This run uses the IHP SG13G2 PDK with a modified .lib file. The gates' delay, capacitance and power values were changed, so the results differ from those of the original IHP SG13G2. The other PDK files (.lef, .gds, wire RC) are unchanged.

**src/rtl/nvme_ctrl_pkg.sv**
```systemverilog
// nvme_ctrl_pkg
//    Shared definitions for the NVMe controller enable/shutdown sequencer:
//    the sequencer state enum, CC and CSTS bit positions, SHST encodings and
//    the saturation value of the timeout unit counter.
package nvme_ctrl_pkg;

   // Sequencer states
   typedef enum logic [2:0] {
      ST_DISABLED = 3'd0,
      ST_INIT     = 3'd1,
      ST_READY    = 3'd2,
      ST_SHDN     = 3'd3,
      ST_TEARDOWN = 3'd4,
      ST_FAULT    = 3'd5
   } ctrlState_e;

   // CC field positions
   localparam int CC_EN      = 0;
   localparam int CC_SHN_HI  = 15;
   localparam int CC_SHN_LO  = 14;

   // CSTS field positions
   localparam int CSTS_RDY     = 0;
   localparam int CSTS_CFS     = 1;
   localparam int CSTS_SHST_LO = 2;
   localparam int CSTS_SHST_HI = 3;

   // CSTS.SHST encodings
   localparam logic [1:0] SHST_NORMAL = 2'b00;
   localparam logic [1:0] SHST_OCCUR  = 2'b01;
   localparam logic [1:0] SHST_CMPLT  = 2'b10;

   // The timeout unit counter stops counting here
   localparam logic [7:0] UNIT_MAX = 8'hFF;

endpackage

```
**src/rtl/nvme_timeout_timer.sv**
```systemverilog
// nvme_timeout_timer
//    Bring-up timeout timer. A prescaler divides clk by TICK_CYCLES to make
//    one timeout unit (500 ms in the real system). An 8-bit unit counter
//    counts those units and holds at 255.
//    The whole module is compiled only when NVME_CTRL_TIMEOUT_EN is defined.
//    It is the only build that instantiates it, so the default build does
//    not carry an unused module.
// Ports
//    clk      in   1  rising-edge clock
//    reset    in   1  synchronous active-high reset
//    clear    in   1  zero the prescaler and the unit counter
//    enable   in   1  advance the prescaler
//    limit    in   8  unit count that means the timeout has expired
//    expired  out  1  enable is high and the unit count equals limit
`ifdef NVME_CTRL_TIMEOUT_EN
module nvme_timeout_timer
   import nvme_ctrl_pkg::*;
#(
   parameter int TICK_CYCLES = 50_000_000
) (
   input  logic       clk,
   input  logic       reset,
   input  logic       clear,
   input  logic       enable,
   input  logic [7:0] limit,
   output logic       expired
);

   localparam int PRESCALE_W = (TICK_CYCLES > 1) ? $clog2(TICK_CYCLES) : 1;
   localparam logic [PRESCALE_W-1:0] PRESCALE_LAST = PRESCALE_W'(TICK_CYCLES - 1);

   logic [PRESCALE_W-1:0] prescaleCount;
   logic [7:0]            unitCount;

   // The prescaler wraps every TICK_CYCLES enabled cycles.
   // Each wrap adds one unit, and the unit count stops at UNIT_MAX
   // so it cannot roll back under the limit.
   always_ff @(posedge clk) begin
      if (reset || clear) begin
         prescaleCount <= '0;
         unitCount     <= '0;
      end else if (enable) begin
         if (prescaleCount == PRESCALE_LAST) begin
            prescaleCount <= '0;
            if (unitCount != UNIT_MAX) begin
               unitCount <= unitCount + 8'd1;
            end
         end else begin
            prescaleCount <= prescaleCount + 1'b1;
         end
      end
   end

   assign expired = enable && (unitCount == limit);

endmodule
`endif

```
**src/rtl/nvme_ctrl_enable_fsm.sv**
```systemverilog
// nvme_ctrl_enable_fsm
//    Controller enable and shutdown sequencer. It sits downstream of the NVMe
//    register file. It follows CC.EN and CC.SHN, handshakes with the backend
//    bring-up, teardown and shutdown logic, and builds the registered CSTS
//    word (RDY, CFS, SHST).
//    Optional feature: define NVME_CTRL_TIMEOUT_EN to fault the controller
//    when bring-up takes longer than CAP.TO units of TICK_CYCLES clocks.
// Ports
//    clk             in   1   rising-edge clock
//    reset           in   1   synchronous active-high reset
//    cc              in   32  live CC register (EN = bit 0, SHN = bits 15:14)
//    cap_to          in   8   CAP.TO, bring-up timeout in units
//    init_done       in   1   backend bring-up finished
//    teardown_done   in   1   backend teardown finished
//    shdn_done       in   1   backend shutdown processing finished
//    fatal_err       in   1   backend fatal error level
//    csts            out  32  {28'b0, SHST, CFS, RDY}
//    init_start      out  1   one-cycle pulse that starts bring-up
//    teardown_start  out  1   one-cycle pulse that starts teardown
//    shdn_start      out  1   one-cycle pulse that starts shutdown
module nvme_ctrl_enable_fsm
   import nvme_ctrl_pkg::*;
#(
   parameter int TICK_CYCLES = 50_000_000
) (
   input  logic        clk,
   input  logic        reset,
   input  logic [31:0] cc,
   input  logic [7:0]  cap_to,
   input  logic        init_done,
   input  logic        teardown_done,
   input  logic        shdn_done,
   input  logic        fatal_err,
   output logic [31:0] csts,
   output logic        init_start,
   output logic        teardown_start,
   output logic        shdn_start
);

   ctrlState_e state, stateNext;
   logic       rdyReg, rdyNext;
   logic       cfsReg, cfsNext;
   logic [1:0] shstReg, shstNext;
   logic       initStartNext, teardownStartNext, shdnStartNext;
   logic       ccEn;
   logic [1:0] ccShn;
   logic       timeoutExpired;
   logic       unusedCcBits;

   assign ccEn         = cc[CC_EN];
   assign ccShn        = cc[CC_SHN_HI:CC_SHN_LO];
   assign unusedCcBits = ^{cc[31:16], cc[13:1]};

`ifdef NVME_CTRL_TIMEOUT_EN
   logic [7:0] unitLimit;

   // Capture CAP.TO as INIT is entered, so a later change to CAP.TO cannot
   // move the deadline. A CAP.TO of zero still allows one unit.
   always_ff @(posedge clk) begin
      if (reset) begin
         unitLimit <= 8'd1;
      end else if ((state != ST_INIT) && (stateNext == ST_INIT)) begin
         unitLimit <= (cap_to == 8'd0) ? 8'd1 : cap_to;
      end
   end

   // The timer runs only in INIT and is held clear in every other state.
   nvme_timeout_timer #(
      .TICK_CYCLES (TICK_CYCLES)
   ) timeoutTimer (
      .clk     (clk),
      .reset   (reset),
      .clear   (state != ST_INIT),
      .enable  (state == ST_INIT),
      .limit   (unitLimit),
      .expired (timeoutExpired)
   );
`else
   localparam int unusedTickCycles = TICK_CYCLES;
   logic unusedCapTo;

   assign unusedCapTo    = ^cap_to;
   assign timeoutExpired = 1'b0;
`endif

   // Next-state and next-output logic. The conditions are checked in
   // priority order: fatal_err, then EN == 0, then the done handshake,
   // then the SHN request. CSTS fields hold their value unless a transition
   // changes them. At most one start pulse is raised per cycle.
   always_comb begin
      stateNext         = state;
      rdyNext           = rdyReg;
      cfsNext           = cfsReg;
      shstNext          = shstReg;
      initStartNext     = 1'b0;
      teardownStartNext = 1'b0;
      shdnStartNext     = 1'b0;
      case (state)
         ST_DISABLED: begin
            rdyNext = 1'b0;
            if (ccEn && !cfsReg) begin
               stateNext     = ST_INIT;
               initStartNext = 1'b1;
            end
         end
         ST_INIT: begin
            if (fatal_err) begin
               stateNext = ST_FAULT;
               cfsNext   = 1'b1;
               rdyNext   = 1'b0;
            end else if (!ccEn) begin
               stateNext         = ST_TEARDOWN;
               teardownStartNext = 1'b1;
            end else if (init_done) begin
               stateNext = ST_READY;
               rdyNext   = 1'b1;
            end else if (timeoutExpired) begin
               stateNext = ST_FAULT;
               cfsNext   = 1'b1;
               rdyNext   = 1'b0;
            end
         end
         ST_READY: begin
            if (fatal_err) begin
               stateNext = ST_FAULT;
               cfsNext   = 1'b1;
               rdyNext   = 1'b0;
            end else if (!ccEn) begin
               stateNext         = ST_TEARDOWN;
               teardownStartNext = 1'b1;
            end else if ((ccShn != 2'b00) && (shstReg == SHST_NORMAL)) begin
               stateNext     = ST_SHDN;
               shstNext      = SHST_OCCUR;
               shdnStartNext = 1'b1;
            end
         end
         ST_SHDN: begin
            if (fatal_err) begin
               stateNext = ST_FAULT;
               cfsNext   = 1'b1;
               rdyNext   = 1'b0;
            end else if (!ccEn) begin
               stateNext         = ST_TEARDOWN;
               teardownStartNext = 1'b1;
            end else if (shdn_done) begin
               stateNext = ST_READY;
               shstNext  = SHST_CMPLT;
            end
         end
         ST_TEARDOWN: begin
            if (fatal_err) begin
               cfsNext = 1'b1;
            end else if (teardown_done) begin
               stateNext = ST_DISABLED;
               rdyNext   = 1'b0;
               cfsNext   = 1'b0;
               shstNext  = SHST_NORMAL;
            end
         end
         ST_FAULT: begin
            cfsNext = 1'b1;
            rdyNext = 1'b0;
            if (!ccEn) begin
               stateNext         = ST_TEARDOWN;
               teardownStartNext = 1'b1;
            end
         end
         default: begin
            stateNext = ST_DISABLED;
            rdyNext   = 1'b0;
            cfsNext   = 1'b0;
            shstNext  = SHST_NORMAL;
         end
      endcase
   end

   // State and every output are registered, so CSTS and the start pulses
   // change one clock after the condition that causes them.
   always_ff @(posedge clk) begin
      if (reset) begin
         state          <= ST_DISABLED;
         rdyReg         <= 1'b0;
         cfsReg         <= 1'b0;
         shstReg        <= SHST_NORMAL;
         init_start     <= 1'b0;
         teardown_start <= 1'b0;
         shdn_start     <= 1'b0;
      end else begin
         state          <= stateNext;
         rdyReg         <= rdyNext;
         cfsReg         <= cfsNext;
         shstReg        <= shstNext;
         init_start     <= initStartNext;
         teardown_start <= teardownStartNext;
         shdn_start     <= shdnStartNext;
      end
   end

   assign csts = {28'b0, shstReg, cfsReg, rdyReg};

endmodule

```
**config.mk**
```make
export PLATFORM = ihp-sg13g2
export DESIGN_NAME = nvme_ctrl_enable_fsm
export DESIGN_NICKNAME = d
export VERILOG_FILES = /design/src/rtl/nvme_ctrl_pkg.sv /design/src/rtl/nvme_timeout_timer.sv /design/src/rtl/nvme_ctrl_enable_fsm.sv
export SDC_FILE = /design/constraint.sdc
export NUM_CORES = 1
export LEC_CHECK = 0
export BUFFER_PORTS_ARGS = -buffer_cell sg13g2_buf_2
export CORE_AREA = 25 25 88 91
export CTS_CLUSTER_SIZE = 5
export DETAILED_ROUTE_END_ITERATION = 6
export DIE_AREA = 0 0 113 116
export LIB_FILES = /design/modified/sg13g2_stdcell_typ_1p20V_25C.lib
export PLACE_DENSITY = 0.73
export RECOVER_POWER = 100
export SETUP_SLACK_MARGIN = 0.2
export SKIP_CTS_REPAIR_TIMING = 1
export SLEW_MARGIN = 20
export SYNTH_ARGS = -nofsm -noshare
export SYNTH_HDL_FRONTEND = slang
export SYNTH_SLANG_ARGS = --single-unit
export TNS_END_PERCENT = 50
```
**constraint.sdc**
```tcl
create_clock -name clk -period 1.65 [get_ports clk]
set_clock_uncertainty 0.15 [all_clocks]
set_input_delay 0.33 -clock clk [delete_from_list [all_inputs] [get_ports clk]]
set_output_delay 0.33 -clock clk [all_outputs]
set_load 0.02 [all_outputs]
```
**ihp-sg13g2_excerpts/config.mk**
```make
# Some lines of ihp-sg13g2/config.mk
# The design's config.mk overrides what is set with ?=.
export DONT_USE_CELLS += \
sg13g2_lgcp_1 \
sg13g2_sighold \
sg13g2_slgcp_1 \
sg13g2_dfrbp_2
export IO_PLACER_V ?= Metal2
export IO_PLACER_H ?= Metal3
export MIN_ROUTING_LAYER    ?= Metal2
export MAX_ROUTING_LAYER    ?= Metal5
```
**ihp-sg13g2_excerpts/tech.lef**
```lef
# Some lines of ihp-sg13g2/lef/sg13g2_tech.lef
LAYER Metal2
  TYPE ROUTING ;
  DIRECTION VERTICAL ;
  PITCH 0.48 ;
  WIDTH 0.20 ;
END Metal2
LAYER Metal3
  TYPE ROUTING ;
  DIRECTION HORIZONTAL ;
  PITCH 0.42 ;
  WIDTH 0.20 ;
END Metal3
LAYER Metal4
  TYPE ROUTING ;
  DIRECTION VERTICAL ;
  PITCH 0.48 ;
  WIDTH 0.20 ;
END Metal4
LAYER Metal5
  TYPE ROUTING ;
  DIRECTION HORIZONTAL ;
  PITCH 0.42 ;
  WIDTH 0.20 ;
END Metal5
# Some lines of ihp-sg13g2/lef/sg13g2_stdcell.lef
SITE CoreSite
  CLASS CORE ;
  SIZE 0.48 BY 3.78 ;
END CoreSite
```
**ihp-sg13g2_excerpts/setRC.tcl**
```tcl
# Some lines of ihp-sg13g2/setRC.tcl
# Resistance in kohm and capacitance in pF, per um of wire. Final timing uses extracted values instead.
set_layer_rc -layer Metal2 -resistance 2.53519E-03 -capacitance 1.69121E-04
set_layer_rc -layer Metal3 -resistance 1.54329E-03 -capacitance 1.82832E-04
set_layer_rc -layer Metal4 -resistance 6.31424E-04 -capacitance 1.66454E-04
set_layer_rc -layer Metal5 -resistance 6.84051E-04 -capacitance 8.57431E-05
set_wire_rc -signal -resistance 2.07259E-03 -capacitance 1.73072E-04
set_wire_rc -clock -resistance 2.48603E-03 -capacitance 1.44812E-04
```
**ihp-sg13g2_excerpts/modified/cells.lib**
```liberty
/* modified .lib: these are not the original PDK's values */
/* Excerpt of the modified library that the flow read. It holds, for a selection of cell families,
   the type with the most total area after synthesis of the first run. Some cells of the worst setup
   path after layout of the first run are included. Some of that path's arcs have their delay table,
   with only the index points near the path's slews and loads. Of an arc's conditions, only those
   that set its delay on the path are kept. Further tables are examples, with their first few index
   points only. Other cells, attributes and tables are omitted. */
/* /design/modified/sg13g2_stdcell_typ_1p20V_25C.lib (modified) */
library (sg13g2_stdcell_typ_1p20V_25C) {
  delay_model : table_lookup;
  capacitive_load_unit (1,pf);
  leakage_power_unit : "1pW";
  time_unit : "1ns";
  voltage_unit : "1V";
  nom_voltage : 1.2;
  power_lut_template (POWER_7x7ds1) {
    variable_1 : input_transition_time;
    variable_2 : total_output_net_capacitance;
  }
  lu_table_template (TIMING_DELAY_7x7ds1) {
    variable_1 : input_net_transition;
    variable_2 : total_output_net_capacitance;
  }
  power_lut_template (passive_POWER_7x1ds1) {
    variable_1 : input_transition_time;
  }
  cell (sg13g2_a221oi_1) {
    area : 14.5152;
    cell_leakage_power : 203.634;
    pin (Y) {
      direction : "output";
      function : "!((A1*A2)+(B1*B2)+C1)";
      timing () {
        related_pin : "B1";
        timing_sense : negative_unate;
        timing_type : combinational;
        when : "(A1 * !A2 * B2 * !C1)";
        cell_rise (TIMING_DELAY_7x7ds1) {
          index_1 ("0.0186, 0.0966");
          index_2 ("0.001, 0.0234, 0.039");
          values ( \
            "0.107842, 0.334742, 0.490179", \
            "0.137979, 0.368323, 0.524435" \
          );
        }
      }
    }
    pin (A1) {
      direction : "input";
      capacitance : 0.00252157;
      rise_capacitance : 0.00250006;
      fall_capacitance : 0.00254307;
    }
    pin (A2) {
      direction : "input";
      capacitance : 0.0025521;
      rise_capacitance : 0.00259315;
      fall_capacitance : 0.00251106;
    }
    pin (B1) {
      direction : "input";
      capacitance : 0.00248585;
      rise_capacitance : 0.00247878;
      fall_capacitance : 0.00249292;
    }
    pin (B2) {
      direction : "input";
      capacitance : 0.0025675;
      rise_capacitance : 0.00262246;
      fall_capacitance : 0.00251255;
    }
    pin (C1) {
      direction : "input";
      capacitance : 0.00242752;
      rise_capacitance : 0.00249336;
      fall_capacitance : 0.00236167;
    }
  }
  cell (sg13g2_and2_1) {
    area : 9.072;
    cell_leakage_power : 93.5748;
    pin (X) {
      direction : "output";
      function : "(A*B)";
      timing () {
        related_pin : "A";
        timing_sense : positive_unate;
        timing_type : combinational;
        cell_rise (TIMING_DELAY_7x7ds1) {
          index_1 ("0.0186, 0.0966");
          index_2 ("0.001, 0.0234");
          values ( \
            "0.0769051, 0.156695", \
            "0.114245, 0.195164" \
          );
        }
      }
    }
    pin (A) {
      direction : "input";
      capacitance : 0.00211032;
      rise_capacitance : 0.00211183;
      fall_capacitance : 0.00210881;
    }
    pin (B) {
      direction : "input";
      capacitance : 0.00210498;
      rise_capacitance : 0.00214928;
      fall_capacitance : 0.00206067;
    }
  }
  cell (sg13g2_buf_1) {
    area : 7.2576;
    cell_leakage_power : 108.111;
    pin (X) {
      direction : "output";
      function : "A";
      timing () {
        related_pin : "A";
        timing_sense : positive_unate;
        timing_type : combinational;
        cell_rise (TIMING_DELAY_7x7ds1) {
          index_1 ("0.0966, 0.174, 0.3294");
          index_2 ("0.0234, 0.039");
          values ( \
            "0.141767, 0.183231", \
            "0.16224, 0.203626", \
            "0.192569, 0.233877" \
          );
        }
      }
      internal_power () {
        related_pin : "A";
        rise_power (POWER_7x7ds1) {
          index_1 ("0.0186, 0.0966, 0.174");
          index_2 ("0.001, 0.0234, 0.039");
          values ( \
            "0.00520012, 0.00557322, 0.00556364", \
            "0.00495318, 0.00525899, 0.00532888", \
            "0.00498775, 0.00521209, 0.00521993" \
          );
        }
      }
    }
    pin (A) {
      direction : "input";
      capacitance : 0.00205968;
      rise_capacitance : 0.00208638;
      fall_capacitance : 0.00203299;
    }
  }
  cell (sg13g2_dfrbpq_1) {
    area : 48.9888;
    cell_leakage_power : 326.73;
    pin (Q) {
      direction : "output";
      function : "IQ";
      timing () {
        related_pin : "CLK";
        timing_sense : non_unate;
        timing_type : rising_edge;
        cell_rise (TIMING_DELAY_7x7ds1) {
          index_1 ("0.0186, 0.0966");
          index_2 ("0.001, 0.0234");
          values ( \
            "0.248536, 0.352274", \
            "0.308274, 0.412926" \
          );
        }
      }
    }
    pin (CLK) {
      direction : "input";
      capacitance : 0.00299125;
      rise_capacitance : 0.0032069;
      fall_capacitance : 0.00273967;
      internal_power () {
        rise_power (passive_POWER_7x1ds1) {
          index_1 ("0.0186, 0.0966, 0.174");
          values ( \
            "0.00994212, 0.00959445, 0.00961821" \
          );
        }
      }
    }
    pin (D) {
      direction : "input";
      capacitance : 0.00153319;
      rise_capacitance : 0.00152229;
      fall_capacitance : 0.0015441;
    }
    pin (RESET_B) {
      direction : "input";
      capacitance : 0.00549359;
      rise_capacitance : 0.00550432;
      fall_capacitance : 0.00548465;
    }
    ff (IQ,IQN) {
      clear : "RESET_B'";
      clocked_on : "CLK";
      next_state : "D";
    }
  }
  cell (sg13g2_inv_1) {
    area : 5.4432;
    cell_leakage_power : 54.1828;
    pin (Y) {
      direction : "output";
      function : "!(A)";
      timing () {
        related_pin : "A";
        timing_sense : negative_unate;
        timing_type : combinational;
        cell_rise (TIMING_DELAY_7x7ds1) {
          index_1 ("0.0186, 0.0966");
          index_2 ("0.001, 0.0234");
          values ( \
            "0.0335205, 0.138382", \
            "0.0649284, 0.207628" \
          );
        }
      }
    }
    pin (A) {
      direction : "input";
      capacitance : 0.00252336;
      rise_capacitance : 0.0025689;
      fall_capacitance : 0.00247782;
    }
  }
  cell (sg13g2_mux2_1) {
    area : 18.144;
    cell_leakage_power : 219.242;
    pin (X) {
      direction : "output";
      function : "(!S*A0)+(S*A1)";
      timing () {
        related_pin : "S";
        timing_sense : negative_unate;
        timing_type : combinational;
        when : "(A0 * !A1)";
        cell_rise (TIMING_DELAY_7x7ds1) {
          index_1 ("0.0186, 0.0966");
          index_2 ("0.001, 0.0234, 0.039");
          values ( \
            "0.167565, 0.267966, 0.331306", \
            "0.215851, 0.316403, 0.379764" \
          );
        }
      }
    }
    pin (A0) {
      direction : "input";
      capacitance : 0.00222444;
      rise_capacitance : 0.00225841;
      fall_capacitance : 0.00219046;
    }
    pin (A1) {
      direction : "input";
      capacitance : 0.00230769;
      rise_capacitance : 0.00234152;
      fall_capacitance : 0.00227386;
    }
    pin (S) {
      direction : "input";
      capacitance : 0.00404025;
      rise_capacitance : 0.00407727;
      fall_capacitance : 0.00400322;
    }
  }
  cell (sg13g2_nand2_1) {
    area : 7.2576;
    cell_leakage_power : 82.8705;
    pin (Y) {
      direction : "output";
      function : "!(A*B)";
      timing () {
        related_pin : "A";
        timing_sense : negative_unate;
        timing_type : combinational;
        cell_rise (TIMING_DELAY_7x7ds1) {
          index_1 ("0.0186, 0.0966, 0.174");
          index_2 ("0.001, 0.0234");
          values ( \
            "0.0302149, 0.115524", \
            "0.0581284, 0.172252", \
            "0.0720585, 0.2172" \
          );
        }
      }
    }
    pin (A) {
      direction : "input";
      capacitance : 0.00277049;
      rise_capacitance : 0.00281053;
      fall_capacitance : 0.00273045;
    }
    pin (B) {
      direction : "input";
      capacitance : 0.002859;
      rise_capacitance : 0.00297219;
      fall_capacitance : 0.00274579;
    }
  }
  cell (sg13g2_nor2_1) {
    area : 7.2576;
    cell_leakage_power : 116.093;
    pin (Y) {
      direction : "output";
      function : "!(A+B)";
      timing () {
        related_pin : "B";
        timing_sense : negative_unate;
        timing_type : combinational;
        cell_fall (TIMING_DELAY_7x7ds1) {
          index_1 ("0.0186, 0.0966, 0.174");
          index_2 ("0.001, 0.0234, 0.039");
          values ( \
            "0.0241326, 0.0811147, 0.119032", \
            "0.0475162, 0.131759, 0.17291", \
            "0.059998, 0.169573, 0.218007" \
          );
        }
      }
    }
    pin (A) {
      direction : "input";
      capacitance : 0.00246295;
      rise_capacitance : 0.00243987;
      fall_capacitance : 0.00248604;
    }
    pin (B) {
      direction : "input";
      capacitance : 0.00236444;
      rise_capacitance : 0.00242414;
      fall_capacitance : 0.00230473;
    }
  }
  cell (sg13g2_o21ai_1) {
    area : 9.072;
    cell_leakage_power : 91.1808;
    pin (Y) {
      direction : "output";
      function : "!((A1+A2)*B1)";
      timing () {
        related_pin : "A1";
        timing_sense : negative_unate;
        timing_type : combinational;
        cell_rise (TIMING_DELAY_7x7ds1) {
          index_1 ("0.0186, 0.0966, 0.174");
          index_2 ("0.001, 0.0234, 0.039");
          values ( \
            "0.0728572, 0.243753, 0.360773", \
            "0.10393, 0.279075, 0.396402", \
            "0.124134, 0.309304, 0.427061" \
          );
        }
      }
      internal_power () {
        related_pin : "B1";
        rise_power (POWER_7x7ds1) {
          index_1 ("0.0186, 0.0966");
          index_2 ("0.001, 0.0234, 0.039");
          values ( \
            "0.00146722, 0.00191215, 0.00190555", \
            "0.00133435, 0.00170767, 0.00174143" \
          );
        }
      }
    }
    pin (A1) {
      direction : "input";
      capacitance : 0.00273096;
      rise_capacitance : 0.00280599;
      fall_capacitance : 0.00265593;
    }
    pin (A2) {
      direction : "input";
      capacitance : 0.00270589;
      rise_capacitance : 0.00285731;
      fall_capacitance : 0.00255446;
    }
    pin (B1) {
      direction : "input";
      capacitance : 0.0025998;
      rise_capacitance : 0.00267269;
      fall_capacitance : 0.00252691;
    }
  }
  cell (sg13g2_or4_1) {
    area : 14.5152;
    cell_leakage_power : 120.386;
    pin (X) {
      direction : "output";
      function : "(A+B+C+D)";
      timing () {
        related_pin : "A";
        timing_sense : positive_unate;
        timing_type : combinational;
        cell_rise (TIMING_DELAY_7x7ds1) {
          index_1 ("0.0186, 0.0966");
          index_2 ("0.001, 0.0234");
          values ( \
            "0.104703, 0.212646", \
            "0.171477, 0.279183" \
          );
        }
      }
    }
    pin (A) {
      direction : "input";
      capacitance : 0.00217379;
      rise_capacitance : 0.00218486;
      fall_capacitance : 0.00216273;
    }
    pin (B) {
      direction : "input";
      capacitance : 0.00209761;
      rise_capacitance : 0.00212709;
      fall_capacitance : 0.00206813;
    }
    pin (C) {
      direction : "input";
      capacitance : 0.00207009;
      rise_capacitance : 0.00211291;
      fall_capacitance : 0.00202727;
    }
    pin (D) {
      direction : "input";
      capacitance : 0.00200112;
      rise_capacitance : 0.00208872;
      fall_capacitance : 0.00191353;
    }
  }
  cell (sg13g2_tiehi) {
    area : 7.2576;
    cell_leakage_power : 70.26;
    pin (L_HI) {
      direction : "output";
      function : "1";
    }
  }
}
```
The following results are with the modified .lib, not the original.
# [Yosys cells after proc, flatten, opt, wreduce, memory -nomap -nowiden]
# Index checks and enable logic that the tools add are counted.
[word_totals] register_bits=10 input_bits=46 output_inout_bits=35 wordCells=87
[classes] eq_ne=23 n_mux=38 bitwise_logic=4 n_reduce_logical=15
[ops] cell="$mux 3" n=13
[ops] cell="$ne 2x2->1 const B" n=10
[ops] cell="$pmux 3 s6" n=1
[ops] cell="$mux 2" n=8
[ops] cell="$mux 1" n=12
[ops] cell="$ne 4x4->1 const B" n=3
[ops] cell="$ne 3x3->1 const B" n=3
[ops] cell="$reduce_and 9->1" n=1
[ops] cell="$pmux 2 s4" n=1
[ops] cell="$reduce_and 7->1" n=1
[ops] cell="$eq 3x2->1 const B" n=2
[ops] cell="$eq 3x3->1 const B" n=2
[ops] cell="$reduce_or 3->1" n=2
[ops] cell="$reduce_and 5->1" n=1
[ops] cell="$ne 2x1->1 const B" n=2
[ops] cell="$not 1->1" n=4
[ops] cell="$pmux 1 s4" n=1
[ops] cell="$reduce_or 2->1" n=2
[ops] cell="$reduce_or 4->1" n=1
[ops] cell="$eq 3x1->1 const B" n=1
[ops] cell="$logic_not 3->1" n=1
[ops] cell="$pmux 1 s3" n=1
[ops] cell="$reduce_and 3->1" n=1
[ops] cell="$logic_and 1x1->1" n=2
[ops] cell="other kinds (4)" n=4

# [Logic depth before layout (Yosys ltp)]
# Gate-level depths: netlist of the first run.
[logic_depth] word_depth=6 depth_mapped=6 ltp_nobuf=5

# [Least setup slack after synthesis of the first run]
# No wires, ideal clock.
[synth_path] path_kind="input -> register" startpoint="in fatal_err" endpoint="reg shstReg[1]" setup_ns=0.200 t_arrival_ns=1.053 t_required_ns=1.300 path_slack_ns=0.247 stages=5 path_buffers=0 cell_sequence="nand2b_2 o21ai_1 a22oi_1 or4_1 a21oi_2"
[synth_via] elab_chain_len=2 elab_cells_between_ends=4 cone_classes="3 x eq/ne; 1 x reduce/logical"
[synth_rtl] item="start: declaration" line_no="nvme_ctrl_enable_fsm.sv:33" source="input logic fatal_err,"
[synth_rtl] item="$ne 2x2->1 (no line)"
[synth_rtl] item="$reduce_and 9->1 (no line) *"
[synth_rtl] item="end signal: assignment" line_no="nvme_ctrl_enable_fsm.sv:192" source="shstReg <= shstNext;"
[synth_rtl] item="end: declaration" line_no="nvme_ctrl_enable_fsm.sv:43" source="logic [1:0] shstReg, shstNext;"
# Mark *: on every way between the ends. The rest lies on a longest branch, timed or not.
# A chain may end at the register's enable or synchronous reset.

# [Worst setup path in the final report of the first run]
[layout_path] startpoint="reg state[2]" endpoint="reg state[0]"
[layout_via] elab_chain_len=3 elab_cells_between_ends=15 cone_classes="12 x eq/ne; 1 x mux; 2 x reduce/logical"
[layout_rtl] item="start: declaration" line_no="nvme_ctrl_enable_fsm.sv:40" source="ctrlState_e state, stateNext;"
[layout_rtl] item="start signal: assignment" line_no="nvme_ctrl_enable_fsm.sv:189" source="state <= stateNext;"
[layout_rtl] item="$eq 3x2->1 (tied with other cells)" line_no="nvme_ctrl_enable_fsm.sv:98" source="case (state)"
[layout_rtl] item="$ne 4x4->1 (no line) / $ne 2x2->1 (equally long branches)"
[layout_rtl] item="$reduce_and 7->1 (no line)"
# Parallel ways exist; a longest one is shown, timed or not.

# [Cells and area after synthesis of the first run, for the excerpt's cell types]
[synth_cells_by_type] lib_cell="dfrbpq_1" n=10 area_um2=489.9
[synth_cells_by_type] lib_cell="buf_1" n=31 area_um2=225.0
[synth_cells_by_type] lib_cell="o21ai_1" n=7 area_um2=63.5
[synth_cells_by_type] lib_cell="nor2_1" n=8 area_um2=58.1
[synth_cells_by_type] lib_cell="a221oi_1" n=3 area_um2=43.5
[synth_cells_by_type] lib_cell="mux2_1" n=2 area_um2=36.3
[synth_cells_by_type] lib_cell="nand2_1" n=5 area_um2=36.3
[synth_cells_by_type] lib_cell="inv_1" n=6 area_um2=32.7
[synth_cells_by_type] lib_cell="or4_1" n=1 area_um2=14.5
[synth_cells_by_type] lib_cell="and2_1" n=1 area_um2=9.1
[synth_cells_by_type] lib_cell="tiehi" n=1 area_um2=7.3
[synth_cells_by_type] lib_cell="other types (15)" n=29 area_um2=322.9
[synth_cells_by_type] lib_cell="total" n=104 area_um2=1339.0

# [Worst setup path after layout of the first run, arc by arc]
# With extracted wires. A load is pins plus wire; the timer also models wire resistance, so a delay can differ from the table's value at that load.
[layout_launch] path_kind="register -> register" launch_clock_arrival_ns=0.1563
[layout_arcs] lib_cell="dfrbpq_1" arc="CLK to Q" edge_in_out="rise to rise" wire_delay_in_ns=0.0000 in_slew_ns=0.0651 output_load_pF=0.0139 arc_delay_ns=0.3440
[layout_arcs] lib_cell="buf_1" arc="A to X" edge_in_out="rise to rise" wire_delay_in_ns=0.0001 in_slew_ns=0.1032 output_load_pF=0.0325 arc_delay_ns=0.1676
[layout_arcs] lib_cell="nor2_1" arc="B to Y" edge_in_out="rise to fall" wire_delay_in_ns=0.0003 in_slew_ns=0.1314 output_load_pF=0.0099 arc_delay_ns=0.0912
[layout_arcs] lib_cell="a221oi_1" arc="B1 to Y" edge_in_out="fall to rise" wire_delay_in_ns=0.0001 in_slew_ns=0.0634 output_load_pF=0.0056 arc_delay_ns=0.1720
[layout_arcs] lib_cell="a22oi_1" arc="B2 to Y" edge_in_out="rise to fall" wire_delay_in_ns=0.0000 in_slew_ns=0.1546 output_load_pF=0.0059 arc_delay_ns=0.1110
[layout_arcs] lib_cell="mux2_1" arc="S to X" edge_in_out="fall to rise" wire_delay_in_ns=0.0000 in_slew_ns=0.0938 output_load_pF=0.0018 arc_delay_ns=0.2177
[layout_path_end] t_arrival_ns=1.2603 t_required_ns=1.4762 path_slack_ns=0.2159

The following results are with the modified .lib, not the original.
==> results.sh, run 1 <==
export IMPL_outcome="finished clean"
export IMPL_synth_comb_area_leader="simple AND/OR/NAND/NOR gates"
export IMPL_die_area_mm2=0.0131
export IMPL_arrival_ns=1.26
export IMPL_io_pins=81
export IMPL_tns_ns=0
export IMPL_reg2reg_from="state[2]"
export IMPL_grt_pass1_vias=621
export IMPL_vdd_drop_max_mv=2.62
export IMPL_path_clk_slew_ns=0.07
export IMPL_seq_area_frac_synth_pct=36.6
export IMPL_synthToLayoutAreaGrowth_pct=18.3
export IMPL_gr_usage_metal2_pct=8.44
export IMPL_rsz0062_at_grt="true"
export IMPL_fin_crit_sh_pct=86.9
export IMPL_cp_start_kind="register"
export IMPL_postRouteAntennaNets=0
export IMPL_initial_utilization_pct=33.4
export IMPL_firstDrtPassIters=4
export IMPL_hp_class="in -> reg"
export IMPL_hold_ws_ns=0.216
export IMPL_muxShareOfSynthArea_pct=2.71
export IMPL_dpl_cell_area_mm2=0.00154
export IMPL_switchingPower_uw=213
export IMPL_drc_errors=0
export IMPL_p_leak_uw=0.181
export IMPL_combPwrFrac_pct=36.2
export IMPL_routedWlPerCell_um=23.7
export IMPL_period_needed_ns=1.43
export IMPL_core_area_mm2=0.00401
export IMPL_hold_viol=0
export IMPL_grt_util_metal3_pct=5.21
export IMPL_n_antenna_cell=0
export IMPL_drt_iter0_drc=75
export IMPL_num_tap_cells=0
export IMPL_r2r_end="state[0]"
export IMPL_yosys_cell_types_count=26
export IMPL_worst_r2r_path_depth=5
export IMPL_design_area_mm2=0.00158
export IMPL_rrSetupSlack_ns=0.22
export IMPL_gr_total_overflow=0
export IMPL_top_usage_layer="Metal2"
export IMPL_antenna_found_initial=0
export IMPL_power_total_uw=686
export IMPL_synth_ff_type="dfrbpq_1"
export IMPL_cts_inserted_buffers=3
export IMPL_yosysTopAreaCellShare_pct=36.6
export IMPL_relSlewSlack_pct=92.6
export IMPL_place_gp_congestion=0.530
export IMPL_tightestPinTransition_ns=0.185
export IMPL_cts_root_buf="buf_2"
export IMPL_numPortBuffers=15
export IMPL_clock_latency_ns=0.16
export IMPL_max_clock_path_buffers=2
export IMPL_hold_start="cc[0]"
export IMPL_yosys_warnings=1
export IMPL_synth_xor_area_share_pct=0
export IMPL_path_delay_family="flip-flops"
export IMPL_synth_area_mm2=0.00134
export IMPL_final_fill_count=275
export IMPL_p_seq_share_pct=51.4
export IMPL_maxSlewViolCount=0
export IMPL_end_kind="register"
export IMPL_fin_nets=184
export IMPL_crit_path_cell_trace="buf_1 > nor2_1 > a221oi_1 > a22oi_1 > mux2_1"
export IMPL_drv_fanout=0
export IMPL_fmax_ghz=0.697
export IMPL_timing_critical_path_required_ns=1.48
export IMPL_intPower_uw=473
export IMPL_die_h_um=116
export IMPL_drv_cap=0
export IMPL_synth_seq_cells=10
export IMPL_vias=615
export IMPL_synth_compound_area_share_pct=15.3
export IMPL_grt_first_pass_wirelength_um=4570
export IMPL_cts_tree="built"
export IMPL_max_stage_delay_ns=0.34
export IMPL_die_w_um=113
export IMPL_holdPathStages=2
export IMPL_slowest_stage="dfrbpq_1"
export IMPL_vias_per_cell=4.52
export IMPL_routed_wl_um=3220
export IMPL_worst_hold_path_endpoint="teardown_start"
export IMPL_synth_top_area_cell="dfrbpq_1"
export IMPL_fp_row_count=17
export IMPL_synth_area_leaders="dfrbpq_1 37%, buf_1 17%, o21ai_1 4.7%"
export IMPL_h_tree_depth=1
export IMPL_syn_inst=104
export IMPL_synth_avg_cell_area_um2=12.9
export IMPL_yosys_area_share_simple_pct=23.0
export IMPL_setup_viol=0
export IMPL_cp_max_fo=8
export IMPL_grt_max_degree=9
export IMPL_clockPowerShare_pct=12.3
export IMPL_layout_drive_gt1_share_pct=16.9
export IMPL_grt_usage_pct=3.33
export IMPL_grt_util_metal4_pct=0
export IMPL_powerDensity_mw_per_mm2=433
export IMPL_swShare_pct=31.1
export IMPL_critPathKind="reg -> reg"
export IMPL_cp_num_buf_inv=1
export IMPL_dp_hpwl_um=2730
export IMPL_cts_sinks=10
-- cell usage after synthesis (2+ instances only) --
cell type / number
inv_1: 6
nand2b_1: 2
a22oi_1: 2
dfrbpq_1: 10
o21ai_1: 7
a21o_1: 2
a21oi_1: 4
nor4_2: 2
nand2b_2: 2
nor2_1: 8
nor2b_1: 3
nor3_1: 2
nand2_1: 5
buf_2: 3
nor4_1: 2
buf_1: 31
mux2_1: 2
a221oi_1: 3
-- routing by layer --
layer / routed length (um) / vias up
Metal1: - / 351
Metal2: 1800 / 254
Metal3: 1380 / 10
Metal4: 37 / 0
Metal5: 0 / -
-- kinds of logic after synthesis --
group | count (synthesis)
buffers and inverters | 40
DFF | 10
and+or+nand+nor | 31
other | 2
muxes | 2
AOI/OAI and AO/OA | 19
-- power groups by stage --
stage,logic [uW],clock network [uW],registers [uW]
floorplan,189,0,352
global placement,209,0,361
detailed placement,219,0,363
CTS,220,87.8,357
global route,274,100,355
finish,248,84.7,353
-- placed cells by master (no fill, tap or decap) --
cell type	n
or4_1	1
inv_2	1
nor2b_1	3
o21ai_1	7
nor3_1	2
tielo	28
nand3_1	1
nor4_1	3
or2_2	1
nor2_2	1
dfrbpq_1	8
a22oi_1	2
dfrbpq_2	2
nand2b_1	2
tiehi	10
nor4_2	1
nor2b_2	1
a21o_1	2
a21oi_1	5
inv_1	5
nand2_1	5
buf_2	14
a221oi_1	3
mux2_1	2
buf_1	16
nor2_1	7
and2_1	1
nand2b_2	2
-- area by class of cell --
type	instances	area (um^2)	area share (%)
Timing Repair Buffer	27	216	13.6
Clock buffer	3	27.2	1.72
Tie cell	38	276	17.4
Sequential cell	10	494	31.2
Inverter	6	34.5	2.18
Multi-Input combinational cell	52	537	33.9
-- registers in the layout, indices dropped and copies added (netlist names) --
| name | flops |
|---|---|
| init_start | 1 |
| shstReg | 2 |
| state | 3 |
| teardown_start | 1 |
| shdn_start | 1 |
| rdyReg | 1 |
| cfsReg | 1 |
-- how the worst max path moves through the flow --
| stage | start | to | slack (ns) | cells past startpoint |
|---|---|---|---|---|
| global placement | fatal_err | shstReg[1] | 0.13 | 6 |
| floorplan | fatal_err | shstReg[1] | 0.25 | 5 |
| CTS | state[0] | rdyReg | 0.11 | 6 |
| detailed placement | fatal_err | rdyReg | 0.1 | 6 |
| global route | state[2] | state[0] | 0.12 | 5 |
| finish | state[2] | state[0] | 0.22 | 5 |
-- stage by stage --
| step | std cells | setup slack (ns) | util [%] |
|---|---|---|---|
| after floorplan | 140 | 0.247 | - |
| after global placement | 128 | 0.130 | 38.3 |
| after detailed placement | 128 | 0.0980 | 38.3 |
| after CTS | 131 | 0.110 | 39.0 |
| after global routing | 136 | 0.122 | 39.5 |
| final | 136 | 0.216 | 39.5 |
Power figures use the tool's default switching activity.
==> run 2, diff against run 1 <==
--- a/config.mk
+++ b/config.mk
@@ -6,10 +6,10 @@
 export NUM_CORES = 1
 export LEC_CHECK = 0
 export BUFFER_PORTS_ARGS = -buffer_cell sg13g2_buf_2
-export CORE_AREA = 25 25 88 91
+export CORE_AREA = 20 20 83 86
 export CTS_CLUSTER_SIZE = 5
 export DETAILED_ROUTE_END_ITERATION = 6
-export DIE_AREA = 0 0 113 116
+export DIE_AREA = 0 0 103 106
 export LIB_FILES = /design/modified/sg13g2_stdcell_typ_1p20V_25C.lib
 export PLACE_DENSITY = 0.73
 export RECOVER_POWER = 100
The following results are with the modified .lib, not the original.
==> run 2 against run 1 <==
Against the previous run:
- combinational power shrank 4%
- setup slack got worse by 0.023 ns
- global-route usage grew 0.32 points
- hold slack worse by 0.051 ns
- via count increased by 5.9%
- design area grew 0.92%
- register-to-register slack worse by 0.02 ns
- non-clock buffer count is 2 higher
- highest routed layer unchanged
==> results.sh, run 2 (synthesis results as in run 1) <==
export IMPL_tightestPinTransition_ns=0.211
export IMPL_period_needed_ns=1.46
export IMPL_hold_viol=0
export IMPL_drt_iter0_drc=44
export IMPL_cp_max_fo=7
export IMPL_cp_start_kind="register"
export IMPL_n_antenna_cell=0
export IMPL_synthToLayoutAreaGrowth_pct=19.4
export IMPL_drv_fanout=0
export IMPL_cts_sinks=10
export IMPL_end_kind="register"
export IMPL_core_area_mm2=0.00377
export IMPL_cts_tree="built"
export IMPL_largest_register_ffs=3
export IMPL_vias_per_cell=4.72
export IMPL_tns_ns=0
export IMPL_outcome="finished clean"
export IMPL_powerDensity_mw_per_mm2=421
export IMPL_die_h_um=106
export IMPL_setup_viol=0
export IMPL_max_clock_path_buffers=2
export IMPL_metal3_length_um=1390
export IMPL_grt_max_degree=9
export IMPL_place_gp_congestion=0.550
export IMPL_layout_commonest_cell="tielo"
export IMPL_antenna_found_initial=0
export IMPL_vdd_drop_max_mv=1.41
export IMPL_p_leak_uw=0.162
export IMPL_die_area_mm2=0.0109
export IMPL_vias=651
export IMPL_hp_class="in -> reg"
export IMPL_relSlewSlack_pct=91.6
export IMPL_regMostFlops="state"
export IMPL_gr_total_overflow=0
export IMPL_numPortBuffers=15
export IMPL_h_tree_depth=1
export IMPL_firstDrtPassIters=4
export IMPL_grt_first_pass_wirelength_um=4120
export IMPL_path_delay_family="flip-flops"
export IMPL_final_core_util_pct=42.4
export IMPL_fin_nets=186
export IMPL_fp_row_count=16
export IMPL_grt_usage_pct=3.65
export IMPL_fmax_ghz=0.686
export IMPL_hold_ws_ns=0.165
export IMPL_routed_wl_um=2890
export IMPL_timing_critical_path_required_ns=1.46
export IMPL_layout_drive_gt1_share_pct=14.5
export IMPL_rsz0062_at_grt="true"
export IMPL_slowest_stage="dfrbpq_1"
export IMPL_initial_utilization_pct=35.5
export IMPL_num_tap_cells=0
export IMPL_arrival_ns=1.27
export IMPL_place_inst=129
export IMPL_drc_errors=0
export IMPL_critPathKind="reg -> reg"
export IMPL_drv_cap=0
export IMPL_reg_top3="state: 3 flops, shstReg: 2 flops"
export IMPL_clock_latency_ns=0.15
export IMPL_maxSlewViolCount=0
export IMPL_postRouteAntennaNets=0
export IMPL_io_pins=81
export IMPL_cts_root_buf="buf_2"
export IMPL_stdcell_count=138
export IMPL_max_stage_delay_ns=0.42
export IMPL_wl_metal4_um=63
export IMPL_grt_pass1_vias=635
export IMPL_final_cell_mix="28 x tielo, 20 x buf_1, 12 x buf_2, 10 x tiehi, 9 x dfrbpq_1"
export IMPL_routedWlPerCell_um=21.0
export IMPL_cts_inserted_buffers=3
export IMPL_fin_crit_sh_pct=88.3
export IMPL_wl_metal2_um=1440
export IMPL_path_clk_slew_ns=0.06
export IMPL_crit_path_cell_trace="inv_1 > o21ai_1 > a22oi_1 > or4_1 > a21oi_2"
export IMPL_dp_hpwl_um=2410
export IMPL_die_w_um=103
export IMPL_cp_num_buf_inv=1
## run 2: cell types whose count changed in the layout (fill, tap and decap cells not counted)
cell      change
nor2_2        -1
nor2_1        +1
a21oi_2       +2
buf_1         +4
a21oi_1       -2
dfrbpq_1      +1
inv_2         -1
dfrbpq_2      -1
inv_1         +1
buf_2         -2
## run 2: path summary, 6_finish.rpt
check             depth (start not counted)  startpoint  slack [ns]         end
hold reg to reg                           2      cfsReg        0.35      cfsReg
setup reg to reg                          5    state[1]        0.19  shstReg[1]
setup / recovery                          5    state[1]        0.19  shstReg[1]
hold / removal                            2       reset        0.17      rdyReg
## run 2: stage by stage
| stage | total power [uW] | worst slack (ns) | instance area, um^2 |
|---|---|---|---|
| floorplan | 541 | 0.247 | 1600 |
| global placement | 576 | 0.125 | 1540 |
| detailed placement | 581 | 0.103 | 1540 |
| CTS | 668 | 0.128 | 1570 |
| global route | 716 | 0.109 | 1600 |
| finish | 673 | 0.193 | 1600 |
## run 2: report_power, final
part	switching [uW]	internal [uW]
logic	140	97.9
clock network	52.3	33.0
registers	10.5	338
total	203	469
## run 2: metal layers
layer   global-route usage [%]  up-vias  part of all wire [%]
Metal2                    8.74      289                    50
Metal1                       -      355                     -
Metal4                       0        0                   2.2
Metal3                    6.22        7                    48
Metal5                       0        -                     0
## run 2: area by class of cell
class                   count  area (um^2)
inverters                   6         32.7
clock buffers               3         27.2
tie cells                  38          276
flip-flops and latches     10          492
repair buffers             29          227
fillers                   257         2180
multi-input cells          52          544
==> run 3, diff against run 2 <==
--- a/config.mk
+++ b/config.mk
@@ -5,13 +5,14 @@
 export SDC_FILE = /design/constraint.sdc
 export NUM_CORES = 1
 export LEC_CHECK = 0
+export ABC_AREA = 1
 export BUFFER_PORTS_ARGS = -buffer_cell sg13g2_buf_2
 export CORE_AREA = 20 20 83 86
 export CTS_CLUSTER_SIZE = 5
 export DETAILED_ROUTE_END_ITERATION = 6
 export DIE_AREA = 0 0 103 106
 export LIB_FILES = /design/modified/sg13g2_stdcell_typ_1p20V_25C.lib
-export PLACE_DENSITY = 0.73
+export PLACE_DENSITY = 0.77
 export RECOVER_POWER = 100
 export SETUP_SLACK_MARGIN = 0.2
 export SKIP_CTS_REPAIR_TIMING = 1
The following results are with the modified .lib, not the original.
==> run 3 against run 2 <==
Against the previous run:
- die area unchanged
- highest routed layer unchanged
- fmax down 5.6%
- clock-buffer cell count unchanged
- sequential power up 17%
- flip-flop and latch count unchanged
==> results.sh, run 3 <==
export IMPL_outcome="finished clean"
export IMPL_core_area_mm2=0.00377
export IMPL_stdcell_count=168
export IMPL_drv_cap=0
export IMPL_synth_ff_type="dfrbpq_1"
export IMPL_switchingPower_uw=367
export IMPL_timing_critical_path_required_ns=1.46
export IMPL_cts_sinks=10
export IMPL_ff_latch_area_um2=495
export IMPL_routed_wl_um=3690
export IMPL_critPathKind="reg -> reg"
export IMPL_vias_per_cell=5.17
export IMPL_synth_seq_cells=10
export IMPL_drv_fanout=0
export IMPL_end_kind="register"
export IMPL_design_area_mm2=0.00187
export IMPL_gr_total_overflow=0
export IMPL_postRouteAntennaNets=0
export IMPL_numPortBuffers=15
export IMPL_grt_first_pass_wirelength_um=4790
export IMPL_final_fill_count=232
export IMPL_p_leak_uw=0.148
export IMPL_die_h_um=106
export IMPL_place_gp_congestion=0.593
export IMPL_period_needed_ns=1.54
export IMPL_combPwrFrac_pct=48.1
export IMPL_intPower_uw=584
export IMPL_seq_area_frac_synth_pct=33.3
export IMPL_fmax_ghz=0.648
export IMPL_synth_area_leaders="dfrbpq_1 33%, buf_1 15%, nor2_1 8.4%"
export IMPL_endpoint="state[2]"
export IMPL_swShare_pct=38.6
export IMPL_rsz0062_at_grt="true"
export IMPL_yosysTopAreaCellShare_pct=33.3
export IMPL_antenna_found_initial=0
export IMPL_cts_root_buf="buf_2"
export IMPL_layout_commonest_cell="tielo"
export IMPL_clockPowerShare_pct=9.0
export IMPL_firstDrtPassIters=4
export IMPL_tns_ns=0
export IMPL_relSlewSlack_pct=92.6
export IMPL_num_tap_cells=0
export IMPL_dp_hpwl_um=2520
export IMPL_max_clock_path_buffers=2
export IMPL_fin_nets=216
export IMPL_synth_avg_cell_area_um2=12.2
export IMPL_cts_inserted_buffers=3
export IMPL_yosys_cell_types_count=22
export IMPL_synth_top_area_cell="dfrbpq_1"
export IMPL_syn_inst=121
export IMPL_die_area_mm2=0.0109
export IMPL_drt_iter0_drc=124
export IMPL_tightestPinTransition_ns=0.186
export IMPL_clock_latency_ns=0.15
export IMPL_maxSlewViolCount=0
export IMPL_reg_top3="state: 3 flops, shstReg: 2 flops"
export IMPL_synth_area_mm2=0.00147
export IMPL_worst_r2r_path_depth=9
export IMPL_fin_crit_sh_pct=93.5
export IMPL_die_w_um=103
export IMPL_dpl_cell_area_mm2=0.00164
export IMPL_arrival_ns=1.35
export IMPL_synth_common_cells="30 x buf_1, 17 x nor2_1, 10 x dfrbpq_1"
export IMPL_yosysMostFrequentCell="buf_1"
export IMPL_multiInputGateArea_um2=675
export IMPL_wl_metal2_um=1620
export IMPL_reg2reg_from="state[1]"
export IMPL_vdd_drop_max_mv=2.15
export IMPL_fp_row_count=16
export IMPL_final_cell_mix="28 x tielo, 27 x buf_1, 15 x buf_2, 14 x nor2_1"
export IMPL_synthToLayoutAreaGrowth_pct=26.8
export IMPL_hold_viol=0
export IMPL_path_clk_slew_ns=0.06
export IMPL_grt_usage_pct=4.08
export IMPL_rrSetupSlack_ns=0.11
export IMPL_initial_utilization_pct=39.0
export IMPL_r2r_end="state[2]"
export IMPL_largest_register_ffs=3
export IMPL_io_pins=81
export IMPL_startpoint="state[1]"
export IMPL_setup_viol=0
export IMPL_cp_max_fo=5
export IMPL_grt_pass1_vias=758
export IMPL_layout_drive_gt1_share_pct=27.4
export IMPL_yosys_warnings=1
export IMPL_place_inst=145
export IMPL_grt_max_degree=9
export IMPL_powerDensity_mw_per_mm2=509
export IMPL_cp_start_kind="register"
export IMPL_vias=868
export IMPL_p_seq_share_pct=43.0
export IMPL_wl_metal4_um=390
export IMPL_drc_errors=0
export IMPL_hp_class="in -> reg"
export IMPL_h_tree_depth=1
export IMPL_regMostFlops="state"
export IMPL_metal3_length_um=1680
export IMPL_hold_start="reset"
export IMPL_n_antenna_cell=0
export IMPL_routedWlPerCell_um=22.0
export IMPL_cts_tree="built"
run 3: changes by cell type after synthesis, moves of 3 or more:
cell	delta
nor3_1	+7
a21oi_1	+3
nand2_1	+3
a221oi_1	-3
nor2_2	+7
buf_2	-3
nor2_1	+9
run 3: worst min-delay path by stage:
stage	endpoint	cells after the start
4_1_cts	rdyReg	2
3_3_place_gp	init_start	1
2_1_floorplan	init_start	1
6_report	rdyReg	2
3_5_place_dp	init_start	1
5_1_grt	rdyReg	2
run 3: through the flow:
| step | util, % | total power, uW | worst slack [ns] | hold WS [ns] |
|---|---|---|---|---|
| 2_1_floorplan | - | 690 | 0.241 | 0.229 |
| 3_3_place_gp | 43.4 | 730 | 0.126 | 0.269 |
| 3_5_place_dp | 43.4 | 740 | 0.0737 | 0.276 |
| 4_1_cts | 44.1 | 825 | 0.0404 | 0.174 |
| 5_1_grt | 49.5 | 1020 | 0.0214 | 0.170 |
| 6_report | 49.5 | 951 | 0.107 | 0.176 |
run 3: worst max-delay path, stage by stage (launching register included):
cell	delay, ns
dfrbpq_2	0.36
nor2_2	0.16
buf_1	0.11
nand2_2	0.08
a21oi_2	0.09
nor2_2	0.05
o21ai_1	0.08
buf_2	0.13
nor3_2	0.05
nor3_2	0.09
run 3: routing by layer:
metal | up-vias | global-route usage (%) | part of all wire, %
Metal1 | 425 | - | -
Metal2 | 378 | 9.52 | 44
Metal3 | 65 | 7.01 | 45
Metal4 | 0 | 0.184 | 11
Metal5 | - | 0 | 0
run 3: cell families after synthesis:
group	count (synthesis)	synth area share, %
AND/OR/NAND/NOR	51	31.8
flip-flops	10	33.3
AO/OA/AOI/OAI	16	10.1
buffers and inverters	42	23.9
other	2	0.985
run 3: layout make-up:
type / count / share of cell area (%)
flip-flops and latches: 10 / 26.5
clock buffers: 3 / 1.46
inverters: 11 / 4.85
tie cells: 38 / 14.8
multi-input cells: 67 / 36.1
repair buffers: 39 / 16.3
run 3: power by group through the flow:
stage / logic, uW / registers (uW) / clock network (uW)
6_report: 457 / 408 / 85.2
3_5_place_dp: 325 / 415 / 0
2_1_floorplan: 275 / 415 / 0
3_3_place_gp: 316 / 414 / 0
5_1_grt: 507 / 413 / 97.2
4_1_cts: 327 / 410 / 88.8
